===== src/rtl/dmem_ctrl_pkg.sv =====
// dmem_ctrl_pkg: shared types and constants for the data-memory access controller
package dmem_ctrl_pkg;
  typedef enum logic [1:0] {IDLE, ACCESS, DONE} state_t;
  typedef enum logic {PORT_C, PORT_L} port_t;
  localparam logic SIZE_BYTE = 1'b0;
  localparam logic SIZE_WORD = 1'b1;
  localparam logic RW_READ = 1'b0;
  localparam logic RW_WRITE = 1'b1;
  localparam int DEF_ADDR_W = 8;
  function automatic int max_word_addr(input int addr_w);
    return (1 << addr_w) - 4;
  endfunction
  localparam int MAX_WORD_ADDR = max_word_addr(DEF_ADDR_W);
endpackage


===== src/rtl/dmem_rr_arbiter.sv =====
// dmem_rr_arbiter: two-way arbiter, fixed priority (ARB_MODE=0) or round-robin on a last-grant pointer
module dmem_rr_arbiter
  import dmem_ctrl_pkg::*;
#(
  parameter int ARB_MODE = 1
) (
  input  logic clk,
  input  logic rst_n,
  input  logic en,
  input  logic c_req,
  input  logic l_req,
  output logic c_gnt,
  output logic l_gnt
);
  port_t last;
  logic pick_l;
  always_comb begin
    pick_l = l_req && (!c_req || (ARB_MODE != 0 && last == PORT_C));
    c_gnt = en && c_req && !pick_l;
    l_gnt = en && pick_l;
  end
  // reset to "L granted last" so C is favoured first
  always_ff @(posedge clk or negedge rst_n)
    if (!rst_n) last <= PORT_L;
    else if (c_gnt || l_gnt) last <= l_gnt ? PORT_L : PORT_C;
endmodule


===== src/rtl/dmem_access_ctrl.sv =====
// dmem_access_ctrl: arbitrated IDLE/ACCESS/DONE sequencer for the big-endian data memory
// Define DMEM_ALIGN_CHECK_EN to also reject misaligned word accesses.
module dmem_access_ctrl
  import dmem_ctrl_pkg::*;
#(
  parameter int ADDR_W = 8,
  parameter int DATA_W = 32,
  parameter int ARB_MODE = 1
) (
  input  logic              clk,
  input  logic              rst_n,
  input  logic              c_req,
  input  logic              c_rw,
  input  logic              c_size,
  input  logic [ADDR_W-1:0] c_addr,
  input  logic [DATA_W-1:0] c_wdata,
  output logic              c_gnt,
  output logic              c_done,
  output logic              c_err,
  output logic [DATA_W-1:0] c_rdata,
  input  logic              l_req,
  input  logic              l_rw,
  input  logic              l_size,
  input  logic [ADDR_W-1:0] l_addr,
  input  logic [DATA_W-1:0] l_wdata,
  output logic              l_gnt,
  output logic              l_done,
  output logic              l_err,
  output logic [DATA_W-1:0] l_rdata,
  output logic [ADDR_W-1:0] m_a,
  output logic [DATA_W-1:0] m_di,
  output logic              m_size,
  output logic              m_rw,
  output logic              m_e,
  input  logic [DATA_W-1:0] m_do
);
  localparam logic [ADDR_W-1:0] MAX_A = ADDR_W'(max_word_addr(ADDR_W));
  state_t state, state_n;
  port_t cmd_port;
  logic grant, in_rw, in_size, misalign, in_ok, cmd_rw, cmd_ok;
  logic [ADDR_W-1:0] in_addr;
  logic [DATA_W-1:0] in_wdata, rd;
  dmem_rr_arbiter #(.ARB_MODE(ARB_MODE)) u_arb (
    .clk(clk),
    .rst_n(rst_n),
    .en(rst_n && state == IDLE),
    .c_req(c_req),
    .l_req(l_req),
    .c_gnt(c_gnt),
    .l_gnt(l_gnt)
  );
  always_comb begin
    grant = c_gnt || l_gnt;
    in_rw = l_gnt ? l_rw : c_rw;
    in_size = l_gnt ? l_size : c_size;
    in_addr = l_gnt ? l_addr : c_addr;
    in_wdata = l_gnt ? l_wdata : c_wdata;
`ifdef DMEM_ALIGN_CHECK_EN
    misalign = |in_addr[1:0];
`else
    misalign = 1'b0;
`endif
    in_ok = !(in_size == SIZE_WORD && (in_addr > MAX_A || misalign));
    rd = (!cmd_ok || cmd_rw == RW_WRITE) ? '0 : m_size == SIZE_WORD ? m_do : DATA_W'(m_do[7:0]);
    state_n = state == IDLE ? (grant ? ACCESS : IDLE) : state == ACCESS ? DONE : IDLE;
  end
  always_ff @(posedge clk or negedge rst_n)
    if (!rst_n) state <= IDLE;
    else state <= state_n;
  // memory strobes are set only on the grant edge, so they last exactly the ACCESS cycle
  always_ff @(posedge clk or negedge rst_n) begin
    if (!rst_n) begin
      cmd_port <= PORT_C;
      cmd_rw <= 1'b0;
      cmd_ok <= 1'b0;
      m_a <= '0;
      m_di <= '0;
      m_size <= 1'b0;
      m_rw <= 1'b0;
      m_e <= 1'b0;
      c_done <= 1'b0;
      c_err <= 1'b0;
      c_rdata <= '0;
      l_done <= 1'b0;
      l_err <= 1'b0;
      l_rdata <= '0;
    end else begin
      m_rw <= 1'b0;
      m_e <= 1'b0;
      c_done <= 1'b0;
      c_err <= 1'b0;
      c_rdata <= '0;
      l_done <= 1'b0;
      l_err <= 1'b0;
      l_rdata <= '0;
      if (grant) begin
        cmd_port <= l_gnt ? PORT_L : PORT_C;
        cmd_rw <= in_rw;
        cmd_ok <= in_ok;
        m_a <= in_addr;
        m_di <= in_wdata;
        m_size <= in_size;
        m_rw <= in_ok && in_rw == RW_WRITE;
        m_e <= in_ok && in_rw == RW_WRITE;
      end
      if (state == ACCESS) begin
        c_done <= cmd_port == PORT_C;
        c_err <= cmd_port == PORT_C && !cmd_ok;
        c_rdata <= cmd_port == PORT_C ? rd : '0;
        l_done <= cmd_port == PORT_L;
        l_err <= cmd_port == PORT_L && !cmd_ok;
        l_rdata <= cmd_port == PORT_L ? rd : '0;
      end
    end
  end
endmodule


===== config.mk =====
export PLATFORM = ihp-sg13g2
export DESIGN_NAME = dmem_access_ctrl
export DESIGN_NICKNAME = d
export VERILOG_FILES = /design/src/rtl/dmem_ctrl_pkg.sv /design/src/rtl/dmem_rr_arbiter.sv /design/src/rtl/dmem_access_ctrl.sv
export SDC_FILE = /design/constraint.sdc
export NUM_CORES = 1
export LEC_CHECK = 0
export BUFFER_PORTS_ARGS = -buffer_cell sg13g2_buf_2
export CAP_MARGIN = 20
export CORE_AREA = 22 22 191 194
export DETAILED_ROUTE_END_ITERATION = 12
export DIE_AREA = 0 0 213 216
export GPL_TIMING_DRIVEN = 1
export PLACE_DENSITY_LB_ADDON = 0.1
export SLEW_MARGIN = 30
export SYNTH_ARGS = -nofsm -noshare
export SYNTH_HDL_FRONTEND = slang
export SYNTH_SLANG_ARGS = --single-unit

===== constraint.sdc =====
create_clock -name clk -period 0.9 [get_ports clk]
set_input_delay 0.09 -clock clk [delete_from_list [all_inputs] [get_ports clk]]
set_output_delay 0.09 -clock clk [all_outputs]
set_load 0.01 [all_outputs]

===== ihp-sg13g2_excerpts/config.mk =====
# Some lines of ihp-sg13g2/config.mk
# A value set with ?= is a default, which the design's own settings replace.
export DONT_USE_CELLS += \
sg13g2_lgcp_1 \
sg13g2_sighold \
sg13g2_slgcp_1 \
sg13g2_dfrbp_2
export MIN_ROUTING_LAYER    ?= Metal2
export MAX_ROUTING_LAYER    ?= Metal5

===== ihp-sg13g2_excerpts/tech.lef =====
# Some lines of ihp-sg13g2/lef/sg13g2_tech.lef
LAYER Metal1
  TYPE ROUTING ;
  DIRECTION HORIZONTAL ;
  PITCH 0.42 ;
  WIDTH 0.16 ;
END Metal1
LAYER Metal2
  TYPE ROUTING ;
  DIRECTION VERTICAL ;
  PITCH 0.48 ;
  WIDTH 0.20 ;
END Metal2
LAYER Metal3
  TYPE ROUTING ;
  DIRECTION HORIZONTAL ;
  PITCH 0.42 ;
  WIDTH 0.20 ;
END Metal3
LAYER Metal4
  TYPE ROUTING ;
  DIRECTION VERTICAL ;
  PITCH 0.48 ;
  WIDTH 0.20 ;
END Metal4
LAYER Metal5
  TYPE ROUTING ;
  DIRECTION HORIZONTAL ;
  PITCH 0.42 ;
  WIDTH 0.20 ;
END Metal5
# Some lines of ihp-sg13g2/lef/sg13g2_stdcell.lef
SITE CoreSite
  CLASS CORE ;
  SIZE 0.48 BY 3.78 ;
END CoreSite

===== ihp-sg13g2_excerpts/setRC.tcl =====
# Some lines of ihp-sg13g2/setRC.tcl
# Resistance in kohm and capacitance in pF, per um of wire. Final timing uses extracted values instead.
set_layer_rc -layer Metal2 -resistance 2.53519E-03 -capacitance 1.69121E-04
set_layer_rc -layer Metal3 -resistance 1.54329E-03 -capacitance 1.82832E-04
set_layer_rc -layer Metal4 -resistance 6.31424E-04 -capacitance 1.66454E-04
set_layer_rc -layer Metal5 -resistance 6.84051E-04 -capacitance 8.57431E-05
set_wire_rc -signal -resistance 2.07259E-03 -capacitance 1.73072E-04
set_wire_rc -clock -resistance 2.48603E-03 -capacitance 1.44812E-04

===== ihp-sg13g2_excerpts/cells.lib =====
/* Excerpt of the cell library that the flow read, with its values unchanged. It holds, for a
   selection of cell families, the type with the most total area after synthesis of run 1. Some
   cells of the worst setup path after synthesis of run 1 are included. Delay tables are given for
   some arcs of that path. Further tables are examples, with their first few index points only.
   Other cells, attributes and tables are omitted. */
/* ihp-sg13g2/lib/sg13g2_stdcell_typ_1p20V_25C.lib */
library (sg13g2_stdcell_typ_1p20V_25C) {
  delay_model : table_lookup;
  capacitive_load_unit (1,pf);
  leakage_power_unit : "1pW";
  time_unit : "1ns";
  voltage_unit : "1V";
  nom_temperature : 25;
  nom_voltage : 1.2;
  operating_conditions (sg13g2_stdcell_typ_1p20V_25C) {
    process : 1;
    temperature : 25;
    voltage : 1.2;
  }
  power_lut_template (POWER_7x7ds1) {
    variable_1 : input_transition_time;
    variable_2 : total_output_net_capacitance;
  }
  lu_table_template (TIMING_DELAY_7x7ds1) {
    variable_1 : input_net_transition;
    variable_2 : total_output_net_capacitance;
  }
  power_lut_template (passive_POWER_7x1ds1) {
    variable_1 : input_transition_time;
  }
  cell (sg13g2_and2_1) {
    area : 9.072;
    cell_leakage_power : 137.61;
    pin (X) {
      direction : "output";
      function : "(A*B)";
    }
    pin (A) {
      direction : "input";
      capacitance : 0.00254256;
    }
    pin (B) {
      direction : "input";
      capacitance : 0.00253612;
    }
  }
  cell (sg13g2_buf_4) {
    area : 14.5152;
    pin (X) {
      direction : "output";
      function : "A";
      timing () {
        related_pin : "A";
        timing_sense : positive_unate;
        timing_type : combinational;
        cell_fall (TIMING_DELAY_7x7ds1) {
          index_1 ("0.0186, 0.0966, 0.174, 0.3294, 0.6408, 1.263, 2.5074");
          index_2 ("0.001, 0.0936, 0.156, 0.2592, 0.432, 0.72, 1.2");
          values ( \
            "0.0624446, 0.126646, 0.162059, 0.219971, 0.3164, 0.47678, 0.744084", \
            "0.0998451, 0.165055, 0.200625, 0.258456, 0.354944, 0.515315, 0.782426", \
            "0.124525, 0.191821, 0.227359, 0.285247, 0.381483, 0.541902, 0.809068", \
            "0.159644, 0.231784, 0.267445, 0.325087, 0.421314, 0.581694, 0.848629", \
            "0.206049, 0.287523, 0.324136, 0.381138, 0.476863, 0.636349, 0.903047", \
            "0.260422, 0.356317, 0.393672, 0.451581, 0.546171, 0.704788, 0.970741", \
            "0.316414, 0.433542, 0.476436, 0.536923, 0.632485, 0.792146, 1.05667" \
          );
        }
      }
    }
    pin (A) {
      direction : "input";
      capacitance : 0.00370215;
    }
  }
  cell (sg13g2_buf_8) {
    area : 23.5872;
    cell_leakage_power : 692.69;
    pin (X) {
      direction : "output";
      function : "A";
    }
    pin (A) {
      direction : "input";
      capacitance : 0.00856578;
    }
  }
  cell (sg13g2_dfrbpq_1) {
    area : 48.9888;
    cell_leakage_power : 510.516;
    pin (Q) {
      direction : "output";
      function : "IQ";
    }
    pin (CLK) {
      direction : "input";
      capacitance : 0.00276968;
      internal_power () {
        rise_power (passive_POWER_7x1ds1) {
          index_1 ("0.0186, 0.0966");
          values ( \
            "0.0110468, 0.0106605" \
          );
        }
      }
    }
    pin (D) {
      direction : "input";
      capacitance : 0.00141962;
    }
    pin (RESET_B) {
      direction : "input";
      capacitance : 0.00508666;
    }
    ff (IQ,IQN) {
      clear : "RESET_B'";
      clocked_on : "CLK";
      next_state : "D";
    }
  }
  cell (sg13g2_inv_2) {
    area : 7.2576;
    pin (Y) {
      direction : "output";
      function : "!(A)";
      timing () {
        related_pin : "A";
        timing_sense : negative_unate;
        timing_type : combinational;
        cell_rise (TIMING_DELAY_7x7ds1) {
          index_1 ("0.0186, 0.0966, 0.174, 0.3294, 0.6408, 1.263, 2.5074");
          index_2 ("0.001, 0.0468, 0.078, 0.1296, 0.216, 0.36, 0.6");
          values ( \
            "0.0178818, 0.0843021, 0.127549, 0.198992, 0.318416, 0.517816, 0.849262", \
            "0.0336635, 0.126716, 0.171697, 0.243441, 0.362913, 0.562381, 0.893961", \
            "0.0413265, 0.160105, 0.210484, 0.285225, 0.40538, 0.604393, 0.936297", \
            "0.0504743, 0.212087, 0.275556, 0.362528, 0.490817, 0.692684, 1.02415", \
            "0.0607632, 0.287058, 0.372857, 0.486796, 0.641531, 0.862875, 1.20346", \
            "0.0707555, 0.383972, 0.507, 0.661913, 0.86813, 1.14253, 1.5285", \
            "0.0768273, 0.504002, 0.678295, 0.903117, 1.18919, 1.56176, 2.05379" \
          );
        }
      }
    }
    pin (A) {
      direction : "input";
      capacitance : 0.00567488;
    }
  }
  cell (sg13g2_mux2_1) {
    area : 18.144;
    cell_leakage_power : 246.339;
    pin (X) {
      direction : "output";
      function : "(!S*A0)+(S*A1)";
    }
    pin (A0) {
      direction : "input";
      capacitance : 0.00278055;
    }
    pin (A1) {
      direction : "input";
      capacitance : 0.00288461;
    }
    pin (S) {
      direction : "input";
      capacitance : 0.00505031;
    }
  }
  cell (sg13g2_nand3_1) {
    area : 9.072;
    cell_leakage_power : 87.1848;
    pin (Y) {
      direction : "output";
      function : "!(A*B*C)";
      internal_power () {
        related_pin : "C";
        rise_power (POWER_7x7ds1) {
          index_1 ("0.0186, 0.0966");
          index_2 ("0.001, 0.0234");
          values ( \
            "0.00232837, 0.00234017", \
            "0.00211818, 0.00223454" \
          );
        }
      }
    }
    pin (A) {
      direction : "input";
      capacitance : 0.00287977;
    }
    pin (B) {
      direction : "input";
      capacitance : 0.00300949;
    }
    pin (C) {
      direction : "input";
      capacitance : 0.00297917;
    }
  }
}

; After elaboration in Yosys (flattened, before gate mapping)
; Index checks and enable logic that the tools add are counted.
[totals]
wordCells = 55
input_bits = 120
ff_bits = 116
[op_classes]
reduce_logical = 17
n_lt_le_gt_ge = 1
n_bitwise = 2
n_eq_ne = 1
mux = 19
[ops]
columns = op, n
row1 = $mux W32, 7
row2 = $logic_and A1 B1 Y1, 9
row3 = $mux W1, 9
row4 = $gt A8 B8 Y1 const B, 1
row5 = $mux W8, 1
row6 = $logic_not A1 Y1, 4
row7 = $mux W2, 2
row8 = $logic_or A1 B1 Y1, 3
row9 = $eq A2 B1 Y1 const B, 1
row10 = $logic_not A2 Y1, 1
row11 = $not A1 Y1, 2

; Logic depth before layout (Yosys ltp)
; Gate-level depths: netlist of run 1.
[logic_depth]
word_depth = 10
mapped_depth = 8
depth_no_buf = 5

; Modules after synthesis
; From an unflattened synthesis of run 1, not the netlist that was laid out.
[unflattened]
cells_unflattened = 411
hier_area_um2 = 8406.1
[by_module_without_submodules]
columns = mod, area_per_inst_um2, cells_each, n_inst
row1 = dmem_access_ctrl, 8290.0, 403, 1
row2 = dmem_rr_arbiter, 116.1, 8, 1

; Worst setup path after synthesis of run 1
; OpenSTA, ideal clock, no wires.
[synth_timing]
path_kind = register to register
from = register state[1]
to = register m_e
n_path_buf = 2
stages_incl_launch_ff = 8
t_arrival_ns = 0.774
setup_time_ns = 0.139
required_ns = 0.761
setup_slack_ns = -0.013
path_cell_list = dfrbpq_1 nor2_2 nand4_1 buf_4 inv_2 buf_8 nand2_1 a221oi_1
[synth_between]
elab_chain_cells = 9
word_cells_on_any_way = 14
classes_between = order compare: 1 / mux: 4 / reduce/logical: 9
[synth_lines]
columns = item, line
row1 = from (decl), dmem_access_ctrl.sv:38  ; state_t state, state_n;
row2 = from (signal assigned), dmem_access_ctrl.sv:69  ; else state <= state_n;
row3 = $logic_not A2 Y1 *, dmem_access_ctrl.sv:46  ; .en(rst_n && state == IDLE),
row4 = $logic_and A1 B1 Y1 *, dmem_access_ctrl.sv:46
row5 = $logic_and A1 B1 Y1, dmem_rr_arbiter.sv:20  ; l_gnt = en && pick_l;
row6 = $mux W8, dmem_access_ctrl.sv:56  ; in_addr = l_gnt ? l_addr : c_addr;
row7 = $gt A8 B8 Y1, dmem_access_ctrl.sv:63  ; in_ok = !(in_size == SIZE_WORD && (in_addr > MAX_A || misalign));
row8 = $logic_and A1 B1 Y1, dmem_access_ctrl.sv:63
row9 = $logic_not A1 Y1, dmem_access_ctrl.sv:63
row10 = $logic_and A1 B1 Y1, dmem_access_ctrl.sv:104  ; m_e <= in_ok && in_rw == RW_WRITE;
row11 = $mux W1 *, dmem_access_ctrl.sv:96  ; if (grant) begin
row12 = to (signal assigned), dmem_access_ctrl.sv:80  ; m_e <= 1'b0;
row13 = to (signal assigned), dmem_access_ctrl.sv:89  ; m_e <= 1'b0;
row14 = to (signal assigned), dmem_access_ctrl.sv:104
row15 = to (decl), dmem_access_ctrl.sv:34  ; output logic m_e,
; Mark *: on every way between the ends. The rest lies on a longest branch, timed or not.
; A chain may end at the register's enable or synchronous reset.

; Worst setup path after layout of run 1
[layout_timing]
from = register state[1]
to = output c_gnt
[layout_between]
elab_chain_cells = 4
[layout_lines]
columns = item, line
row1 = $logic_not A2 Y1, dmem_access_ctrl.sv:46
row2 = $logic_and A1 B1 Y1, dmem_access_ctrl.sv:46
row3 = $logic_and A1 B1 Y1 (2 in series), dmem_rr_arbiter.sv:19  ; c_gnt = en && c_req && !pick_l;
row4 = to (decl), dmem_access_ctrl.sv:17  ; output logic c_gnt,
; Every way passes these cells.

; Cells and area after synthesis of run 1, for the excerpt's cell types
[synth_cells_by_type]
columns = cell, n, area_um2
row1 = dfrbpq_1, 116, 5682.7
row2 = nand3_1, 102, 925.3
row3 = and2_1, 49, 444.5
row4 = mux2_1, 18, 326.6
row5 = buf_8, 5, 117.9
row6 = buf_4, 4, 58.1
row7 = inv_2, 1, 7.3
row8 = other types (18), 98, 898.1
row9 = all cells, 393, 8460.5

; Cell delays on the worst setup path before layout of run 1
; OpenSTA, ideal clock, no wires.
[synth_launch]
path_kind = register to register
launch_clk_at_ns = 0.0000
[synth_arcs]
columns = cell, arc, edges, input_transition_ns, load_pF, cell_delay_ns, out_arrival_ns
row1 = dfrbpq_1, CLK to Q, rise to fall, 0.0000, 0.0114, 0.1707, 0.1707
row2 = nor2_2, A to Y, fall to rise, 0.0442, 0.0088, 0.0712, 0.2418
row3 = nand4_1, D to Y, rise to fall, 0.0566, 0.0036, 0.1160, 0.3578
row4 = buf_4, A to X, fall to fall, 0.0790, 0.0298, 0.1116, 0.4694
row5 = inv_2, A to Y, fall to rise, 0.0390, 0.0114, 0.0386, 0.5080
row6 = buf_8, A to X, rise to rise, 0.0340, 0.0299, 0.0747, 0.5827
row7 = nand2_1, B to Y, rise to fall, 0.0290, 0.0059, 0.0589, 0.6416
row8 = a221oi_1, A2 to Y, fall to rise, 0.0458, 0.0014, 0.1328, 0.7744
[synth_capture]
t_arrival_ns = 0.7744
required_ns = 0.7613
setup_slack_ns = -0.0131

==> results.json, run 1 <==
{
  "regToRegSetupSlack_ns": -0.25,
  "numCtsBuffers": 49,
  "rr_worst_depth": 9,
  "io_pins": 233,
  "worst_slack_ns": -0.325,
  "final_cell_mix": "buf_2, dfrbpq_1, dlygate4sd3_1",
  "grt_pass1_vias": 5060,
  "tap_cells": 0,
  "status": "finished with violations",
  "violations": "fanout limit, setup timing",
  "maxCapViolCount": 0,
  "drv_fanout": 1,
  "hp-start": "c_size",
  "crit_start": "state[1]",
  "hp-class": "input port to flip-flop",
  "start_util_pct": 29.5,
  "wl_per_cell_um": 27.7,
  "timing.rr.start": "state[1]",
  "cellPowerDensity_nw_per_um2": 1270,
  "gp_congestion": 0.593,
  "cts_tree": "built",
  "required_ns": 0.81,
  "core_area_um2": 28700,
  "antenna_found_initial": 0,
  "worst_slew_pin_slew_ns": 0.230,
  "clk_path_buf_depth": 3,
  "vias": 4476,
  "dp_hpwl_um": 18700,
  "critical_path_arrival_ns": 1.13,
  "irDropWorstVdd_mv": 23.0,
  "synth_cell_types": 25,
  "r2r_end": "m_a[3]",
  "whs_endpoint": "m_size",
  "endpoint_kind": "primary output",
  "fill_cells": 1505,
  "rsz0062_at_grt": "yes",
  "drc": 0,
  "synth_comb_area_leader": "simple AND/OR/NAND/NOR gates",
  "clkLatencyLatePin_ns": 0.36,
  "grt_max_degree": 17,
  "ant_nets": 0,
  "die_w_um": 213,
  "cp-start-kind": "flip-flop",
  "yosysSeqAreaShare_pct": 67.2,
  "vias_per_cell": 5.05,
  "dieHeight_um": 216,
  "max-slew-margin-rel_pct": 90.8,
  "clock_skew_ns": 0.00819,
  "clk_pin_slew_ns": 0.02,
  "grt_overflow_total": 0,
  "max_freq_mhz": 817,
  "drt_iter0_markers": 134,
  "grt_pass1_wl_um": 36700,
  "finalHoldViolations": 0,
  "syn_avg_cell_area_um2": 21.5,
  "layout.cells.most_common": "buf_2",
  "area_growth_syn_to_layout_pct": 85.8,
  "rows": 45,
  "synthSimpleGateAreaFrac_pct": 24.1,
  "drt-pass1-iter-count": 4,
  "h-tree-depth": 5,
  "holdPathStages": 3,
  "critical_path_peak_fanout": 3,
  "drt_wl_total_um": 24600,
  "root_buffer": "buf_8",
  "synthXorXnorAreaFrac_pct": 0,
  "die_area_um2": 46000,
  "yosys_most_used_dff": "dfrbpq_1",
  "synth_mux_area_share_pct": 3.86,
  "p_leak_nw": 985,
  "fin_nets": 996,
  "setup_violations": 92,
  "synth_nets": 513,
  "io_buffers": 232,
  "yosys_warnings": 1,
  "total_power_mw": 20.0,
  "ys_ff_latch": 116,
  "diodes": 0,
  "cts_num_sinks": 116,
  "slew_violations": 0,
  "path_class": "flip-flop to primary output",
  "synth_area_um2": 8460,
  "synth-compound-area-share_pct": 0.536,
  "synth_cells": 393,
  "grt_use_total_pct": 7.15,
  "drive_above_1_share_pct": 40.3,
  "fin_util_pct": 54.9,
  "post-route-min-period_ns": 1.22,
  "fin_crit_sh_pct": 136
}
[cells in the mapped netlist (2+ instances only)]
library cell / n / area share, %
and2_1: 49 / 5.3
buf_1: 9 / 0.77
mux2_1: 18 / 3.9
nor4_1: 2 / 0.26
nand3_1: 102 / 11
and3_1: 18 / 2.7
nor2_1: 4 / 0.34
nor2b_2: 2 / 0.30
nand4_1: 2 / 0.26
nor3_1: 2 / 0.21
buf_4: 4 / 0.69
buf_2: 12 / 1.3
nor2b_1: 2 / 0.21
nand2_1: 36 / 3.1
dfrbpq_1: 116 / 67
buf_8: 5 / 1.4
and4_1: 2 / 0.34
[power by group]
group / switching [mW] / internal, mW
clock network: 2.02 / 5.29
registers: 0.385 / 8.50
logic: 1.50 / 2.25
[worst max-delay path by stage]
stage                  endpoint  slack (ns)  cells after the start
global placement       m_di[30]       -0.11                      6
finish                    c_gnt       -0.32                      7
floorplan           c_rdata[11]       0.003                      6
global route              c_gnt       -0.42                      7
CTS                       c_gnt       -0.38                      7
detailed placement     m_di[29]       -0.17                      6
[metrics by stage]
step	area [µm²]	setup WS, ns	TNS, ns	std cells	hold slack [ns]
after CTS	15100	-0.376	-11.65	877	0.00882
final	15700	-0.325	-9.83	886	0.0245
after floorplan	8480	0.00326	0	393	0.177
after global routing	15700	-0.423	-15.22	886	0.0101
after global placement	11400	-0.106	-7.38	698	0.248
after detailed placement	11400	-0.171	-10.36	698	0.248
[registers in the layout, summed over array words and instances, names as in the netlist]
signal / flops
c_done: 1
m_e: 1
l_done: 1
m_a: 8
state: 2
cmd_ok: 1
l_err: 1
l_rdata: 32
c_rdata: 32
c_err: 1
m_size: 1
m_di: 32
u_arb.last: 1
cmd_rw: 1
cmd_port: 1
[kinds of logic after synthesis]
kind of cell | after synthesis
and+or+nand+nor | 223
DFF | 116
AOI/OAI and AO/OA | 4
muxes | 18
buffers and inverters | 32
[final cells by class]
cell class / instances / area (µm²) / share of cell area, %
inverters: 2 / 14.5 / 0.0923
repair buffers: 462 / 6000 / 38.2
flip-flops and latches: 116 / 5680 / 36.2
clock inverters: 12 / 65.3 / 0.416
clock buffers: 49 / 1500 / 9.57
multi-input cells: 245 / 2450 / 15.6
[what timing repair did]
item / in CTS / in global routing
resized for setup: 36 / 51
setup buffers: 33 / 17
hold endpoints to repair: 106 / 0
pin swaps: 60 / 45
hold buffers: 107 / 0
endpoints found under the setup margin: 94 / 103
[per-layer routing]
layer   up-vias  wire length, µm  track usage, %
Metal5        -                0               0
Metal4        0              242           0.152
Metal3       39            11900            12.3
Metal2     2017            12500            16.5
Metal1     2420                -               -
[critical path, cell delays in order, from the launching register on]
cell      delay [ns]
dfrbpq_1        0.18
nor2_2          0.08
buf_1           0.08
and3_2          0.14
buf_8           0.08
buf_16          0.06
and2_1          0.08
buf_2           0.08
Power figures use the tool's default switching activity.
==> run 2, diff against run 1 <==
--- a/config.mk
+++ b/config.mk
@@ -12,6 +12,7 @@
 export DIE_AREA = 0 0 213 216
 export GPL_TIMING_DRIVEN = 1
 export PLACE_DENSITY_LB_ADDON = 0.1
+export SETUP_SLACK_MARGIN = 0.4
 export SLEW_MARGIN = 30
 export SYNTH_ARGS = -nofsm -noshare
 export SYNTH_HDL_FRONTEND = slang
==> constraint.sdc (replaced) <==
create_clock -name clk -period 0.9 [get_ports clk]
set_input_delay 0.09 -clock clk [delete_from_list [all_inputs] [get_ports clk]]
set_output_delay 0.09 -clock clk [all_outputs]
set_load 0.005 [all_outputs]
==> run 2 against run 1 <==
Compared with the run above:
- the run ends with hold timing, fanout limit, setup timing unresolved
- sequential share of layout area is 1.3 points lower
- worst setup slack better by 0.051 ns
- sequential cell count stayed put
- fmax is 4.3% higher
- global-route usage is 0.46 points higher
- design area is 4.6% higher
- count of clock-buffer cells in the layout stayed put
- sequential power is 1% higher
- critical endpoint unchanged
- largest cell class unchanged
- largest power group unchanged
==> results.json, run 2 (synthesis results as in run 1) <==
{
  "hold_ws_ns": -0.0495,
  "root_buffer": "buf_8",
  "stdcell_count": 925,
  "post-route-min-period_ns": 1.17,
  "clk_pin_slew_ns": 0.03,
  "rsz0062_at_grt": "yes",
  "maxCapViolCount": 0,
  "antenna_found_initial": 0,
  "path_class": "flip-flop to primary output",
  "max_freq_mhz": 852,
  "max-slew-margin-rel_pct": 91.0,
  "total_power_mw": 20.7,
  "violations": "hold timing, fanout limit, setup timing",
  "worst_slew_pin_slew_ns": 0.225,
  "grt_use_total_pct": 7.61,
  "h-tree-depth": 5,
  "io_pins": 233,
  "tap_cells": 0,
  "grt_max_degree": 17,
  "final_cell_mix": "buf_2, dlygate4sd3_1, nand3_1",
  "hp-class": "input port to flip-flop",
  "irDropWorstVdd_mv": 41.9,
  "critical_path_arrival_ns": 1.08,
  "wl_metal2_um": 14400,
  "gp_congestion": 0.590,
  "cts_hold_buf": 108,
  "drc": 0,
  "endpoint_kind": "primary output",
  "dieHeight_um": 216,
  "grt_pass1_wl_um": 39100,
  "clock_skew_ns": 0.0143,
  "worst_slack_ns": -0.274,
  "clk_path_buf_depth": 3,
  "rows": 45,
  "finalHoldViolations": 1,
  "vias_per_cell": 5.16,
  "placed_cells": 687,
  "cts_num_sinks": 116,
  "dp_hpwl_um": 18800,
  "wl_metal3_um": 11900,
  "cts_tree": "built",
  "core_area_um2": 28700,
  "status": "finished with violations",
  "die_area_um2": 46000,
  "p_leak_nw": 963,
  "drt-pass1-iter-count": 4,
  "finalSetupTns_ns": -14.98,
  "cp-start-kind": "flip-flop",
  "ant_nets": 0,
  "layout.cells.most_common": "buf_2",
  "drive_above_1_share_pct": 43.6,
  "fin_nets": 1035,
  "die_w_um": 213,
  "routed.top_layer": "Metal5",
  "numCtsBuffers": 49,
  "area_growth_syn_to_layout_pct": 94.3,
  "wl_metal4_um": 343,
  "diodes": 0,
  "fin_crit_sh_pct": 130,
  "fill_cells": 1441,
  "clkLatencyLatePin_ns": 0.37,
  "reg.largest.list": "c_rdata x32, l_rdata x32, m_di x32",
  "drt_iter0_markers": 184,
  "slew_violations": 0,
  "io_buffers": 232,
  "vias": 4772,
  "start_util_pct": 29.5,
  "setup_violations": 117,
  "critical_path_peak_fanout": 3,
  "required_ns": 0.81,
  "wl_per_cell_um": 28.8,
  "drv_fanout": 1,
  "drt_wl_total_um": 26700,
  "grt_pass1_vias": 5152,
  "grt_overflow_total": 0,
  "cellPowerDensity_nw_per_um2": 1260
}
[run 2: changes by cell type in the layout (fill, tap and decap cells not counted), moves of 2 or more]
| cell | change |
|---|---|
| dfrbpq_2 | +27 |
| nand2_1 | -2 |
| buf_4 | +4 |
| buf_2 | -12 |
| nand2_2 | +2 |
| inv_2 | -2 |
| buf_1 | +24 |
| buf_8 | +23 |
| dfrbpq_1 | -27 |
[run 2: critical path, cell delays in order (launching register included)]
cell      delay, ns
dfrbpq_2       0.18
nor2_2         0.07
and3_2         0.17
buf_8          0.09
buf_16         0.06
and2_1         0.08
buf_2          0.07
[run 2: area by class of cell]
class	count	area (µm²)	share of cell area, %
sequential	116	5730	34.9
timing repair buffer	501	6640	40.4
clock inverter	12	65.3	0.397
clock buffer	49	1500	9.15
inverter	2	29.0	0.177
multi-input combinational	245	2470	15.0
[run 2: through the flow]
| step | setup slack (ns) | hold slack, ns | instance area, µm² | utilization (%) |
|---|---|---|---|---|
| 2_1_floorplan | 0.0276 | 0.180 | 8770 | - |
| 3_3_place_gp | -0.0817 | 0.252 | 11600 | 40.3 |
| 3_5_place_dp | -0.105 | 0.254 | 11600 | 40.3 |
| 4_1_cts | -0.296 | -0.0527 | 15900 | 55.3 |
| 5_1_grt | -0.318 | -0.0233 | 16400 | 57.4 |
| 6_report | -0.274 | -0.0495 | 16400 | 57.4 |
[run 2: what timing repair did]
action | 4_1_cts | 5_1_grt
pin swaps | 22 | 56
setup buffers | 53 | 16
resized for setup | 62 | 56
endpoints found under the hold margin | 107 | 1
endpoints found under the setup margin | 240 | 250
[run 2: where the power goes]
| part | total (mW) | switching, mW | internal (mW) |
|---|---|---|---|
| Sequential | 8.98 | 0.390 | 8.59 |
| Clock | 7.40 | 2.11 | 5.30 |
| Combinational | 4.34 | 1.53 | 2.81 |
| Total | 20.7 | 4.03 | 16.7 |
[run 2: layer usage]
layer   global-route usage, %  vias to the layer above
Metal5                      0                        -
Metal4                 0.0665                        2
Metal3                   12.3                       57
Metal2                   18.8                     2214
Metal1                      -                     2499
[run 2: worst paths after layout]
check / slack [ns] / cells after the start / end / start
max: -0.27 / 6 / c_gnt / state[0]
min: -0.05 / 3 / m_e / l_rw
max reg2reg: -0.21 / 11 / m_di[31] / state[0]
min reg2reg: 0.31 / 2 / m_di[3] / m_di[3]
max in group asynchronous: 0.47 / 4 / l_rdata[25] / rst_n
min in group asynchronous: 0.14 / 3 / m_di[14] / rst_n
==> run 3, diff against run 2 <==
==> constraint.sdc (replaced) <==
create_clock -name clk -period 0.9 [get_ports clk]
set_input_delay 0.18 -clock clk [delete_from_list [all_inputs] [get_ports clk]]
set_output_delay 0.18 -clock clk [all_outputs]
set_load 0.005 [all_outputs]
==> run 3 against run 2 <==
Compared with the run above:
- the flow finishes with violations (fanout limit, setup timing)
- first-iteration DRC count is 20% lower
- die area stayed put
- power is 1.3% lower
- hold slack better by 0.064 ns
- count of clock-buffer cells in the layout stayed put
- sequential power is 0.6% higher
- clock skew is 0.0022 ns higher
- register-to-register slack worse by 0.05 ns
- fmax is 5.0% lower
- largest cell class unchanged
- largest power group unchanged
==> results.json, run 3 (synthesis results as in run 1) <==
{
  "drt_wl_total_um": 24900,
  "worst_slack_ns": -0.336,
  "irDropWorstVdd_mv": 22.7,
  "power_switching_mw": 3.89,
  "combPwrFrac_pct": 20.0,
  "grt_pass1_wl_um": 37200,
  "grt_pass1_vias": 5029,
  "crit_start": "state[1]",
  "hp-class": "input port to flip-flop",
  "timing.rr.start": "state[1]",
  "core_area_um2": 28700,
  "total_power_mw": 20.5,
  "max_freq_mhz": 809,
  "path_cells": "nor2_2 > nand4_1 > buf_2 > inv_8 > buf_16 > buf_16",
  "clk_path_buf_depth": 3,
  "setup_violations": 72,
  "grt_overflow_total": 0,
  "vias_per_cell": 4.96,
  "critical-path-slowest-cell": "dfrbpq_2",
  "post-route-min-period_ns": 1.24,
  "critical_path_arrival_ns": 1.06,
  "final_cell_area_um2": 15600,
  "hp-start": "l_wdata[1]",
  "fin_nets": 999,
  "p_int_mw": 16.6,
  "cp_common_cell": "buf_16",
  "clkPwrFrac_pct": 35.8,
  "io_buffers": 232,
  "power_frac_seq_pct": 44.2,
  "cellPowerDensity_nw_per_um2": 1310,
  "critical_path_peak_fanout": 3,
  "area_growth_syn_to_layout_pct": 84.0,
  "layout.cells.most_common": "buf_2",
  "rows": 45,
  "postPlaceCellArea_um2": 11500,
  "cts_tree": "built",
  "rsz0062_at_grt": "yes",
  "cp-start-kind": "flip-flop",
  "h-tree-depth": 5,
  "start_util_pct": 29.5,
  "numCtsBuffers": 49,
  "clk_pin_slew_ns": 0.02,
  "dp_hpwl_um": 19100,
  "required_ns": 0.72,
  "drt_iter0_markers": 148,
  "antenna_found_initial": 0,
  "drc": 0,
  "critPathBufInv": 4,
  "root_buffer": "buf_8",
  "path_class": "flip-flop to primary output",
  "drv_fanout": 1,
  "grt_use_total_pct": 7.27,
  "p_leak_nw": 999,
  "clkLatencyLatePin_ns": 0.37,
  "crit_family": "buffers and inverters",
  "tap_cells": 0,
  "maxCapViolCount": 0,
  "p_sw_share_pct": 19.0,
  "drt-pass1-iter-count": 5,
  "worst_slew_pin_slew_ns": 0.199,
  "status": "finished with violations",
  "drive_above_1_share_pct": 45.2,
  "violations": "fanout limit, setup timing",
  "placed_cells": 695,
  "fin_crit_sh_pct": 137,
  "max-slew-margin-rel_pct": 92.1,
  "cts_num_sinks": 116,
  "stdcell_count": 889,
  "endpoint_kind": "primary output",
  "max_stage_delay_ns": 0.19,
  "final_cell_mix": "buf_2, nand3_1, dfrbpq_1",
  "reg.largest.list": "c_rdata x32, l_rdata x32, m_di x32",
  "vias": 4408,
  "slew_violations": 0,
  "diodes": 0,
  "gp_congestion": 0.596,
  "io_pins": 233,
  "finalHoldViolations": 0,
  "wl_per_cell_um": 28.0,
  "place_ws_ns": -0.179,
  "die_w_um": 213,
  "grt_max_degree": 17,
  "die_area_um2": 46000,
  "ant_nets": 0,
  "clock_skew_ns": 0.0165,
  "hold_ws_ns": 0.0150,
  "dieHeight_um": 216
}
==> run 3: changes by cell type in the layout (fill, tap and decap cells not counted), moves of 2 or more <==
cell and delta:
dlygate4sd3_1 -28, buf_4 +11, buf_8 -9, buf_16 -8
buf_1 -3, dfrbpq_1 -3, dfrbpq_2 +3, nand2_1 -2
nand2_2 +2
==> run 3: timing repair <==
item | CTS | global route
endpoints found under the setup margin | 296 | 228
gates resized for setup | 70 | 43
hold buffers | 78 | 2
setup buffers | 38 | 14
pin swaps | 19 | 12
endpoints found under the hold margin | 91 | 2
==> run 3: layout make-up <==
type                       instances  area [µm²]
sequential                       116        5740
clock inverter                    12        65.3
multi-input combinational        245        2470
fill                            1499       13100
timing repair buffer             465        5760
clock buffer                      49        1500
inverter                           2        29.0
==> run 3: worst min-delay path, stage by stage <==
cell and delay, ns:
buf_2 0.06, nand2_1 0.03, nand3_1 0.06
==> run 3: final timing paths <==
| kind | cells past startpoint | slack, ns | to |
|---|---|---|---|
| max | 6 | -0.34 | l_gnt |
| min | 3 | 0.01 | m_di[1] |
| max reg2reg | 11 | -0.26 | m_di[11] |
| min reg2reg | 1 | 0.28 | state[1] |
| max in group asynchronous | 4 | 0.45 | l_rdata[11] |
| min in group asynchronous | 2 | 0.26 | state[1] |
==> run 3: layer usage <==
layer,up-vias,wire [µm],track usage [%]
Metal4,2,67,0
Metal5,-,0,0
Metal3,24,11700,12.4
Metal1,2424,-,-
Metal2,1958,13200,17.2
==> run 3: per-stage QoR <==
step / TNS [ns] / util (%)
floorplan: 0 / -
global placement: -8.78 / 40.0
detailed placement: -11.57 / 40.0
CTS: -11.58 / 52.5
global route: -14.22 / 54.3
finish: -10.94 / 54.3
==> run 3: power by group through the flow <==
| stage | Sequential (mW) | Combinational (mW) | Clock (mW) |
|---|---|---|---|
| floorplan | 8.86 | 1.23 | 0 |
| global placement | 8.95 | 2.84 | 0 |
| detailed placement | 8.94 | 2.87 | 0 |
| CTS | 8.97 | 3.71 | 7.42 |
| global route | 9.11 | 4.46 | 7.75 |
| finish | 9.03 | 4.10 | 7.33 |
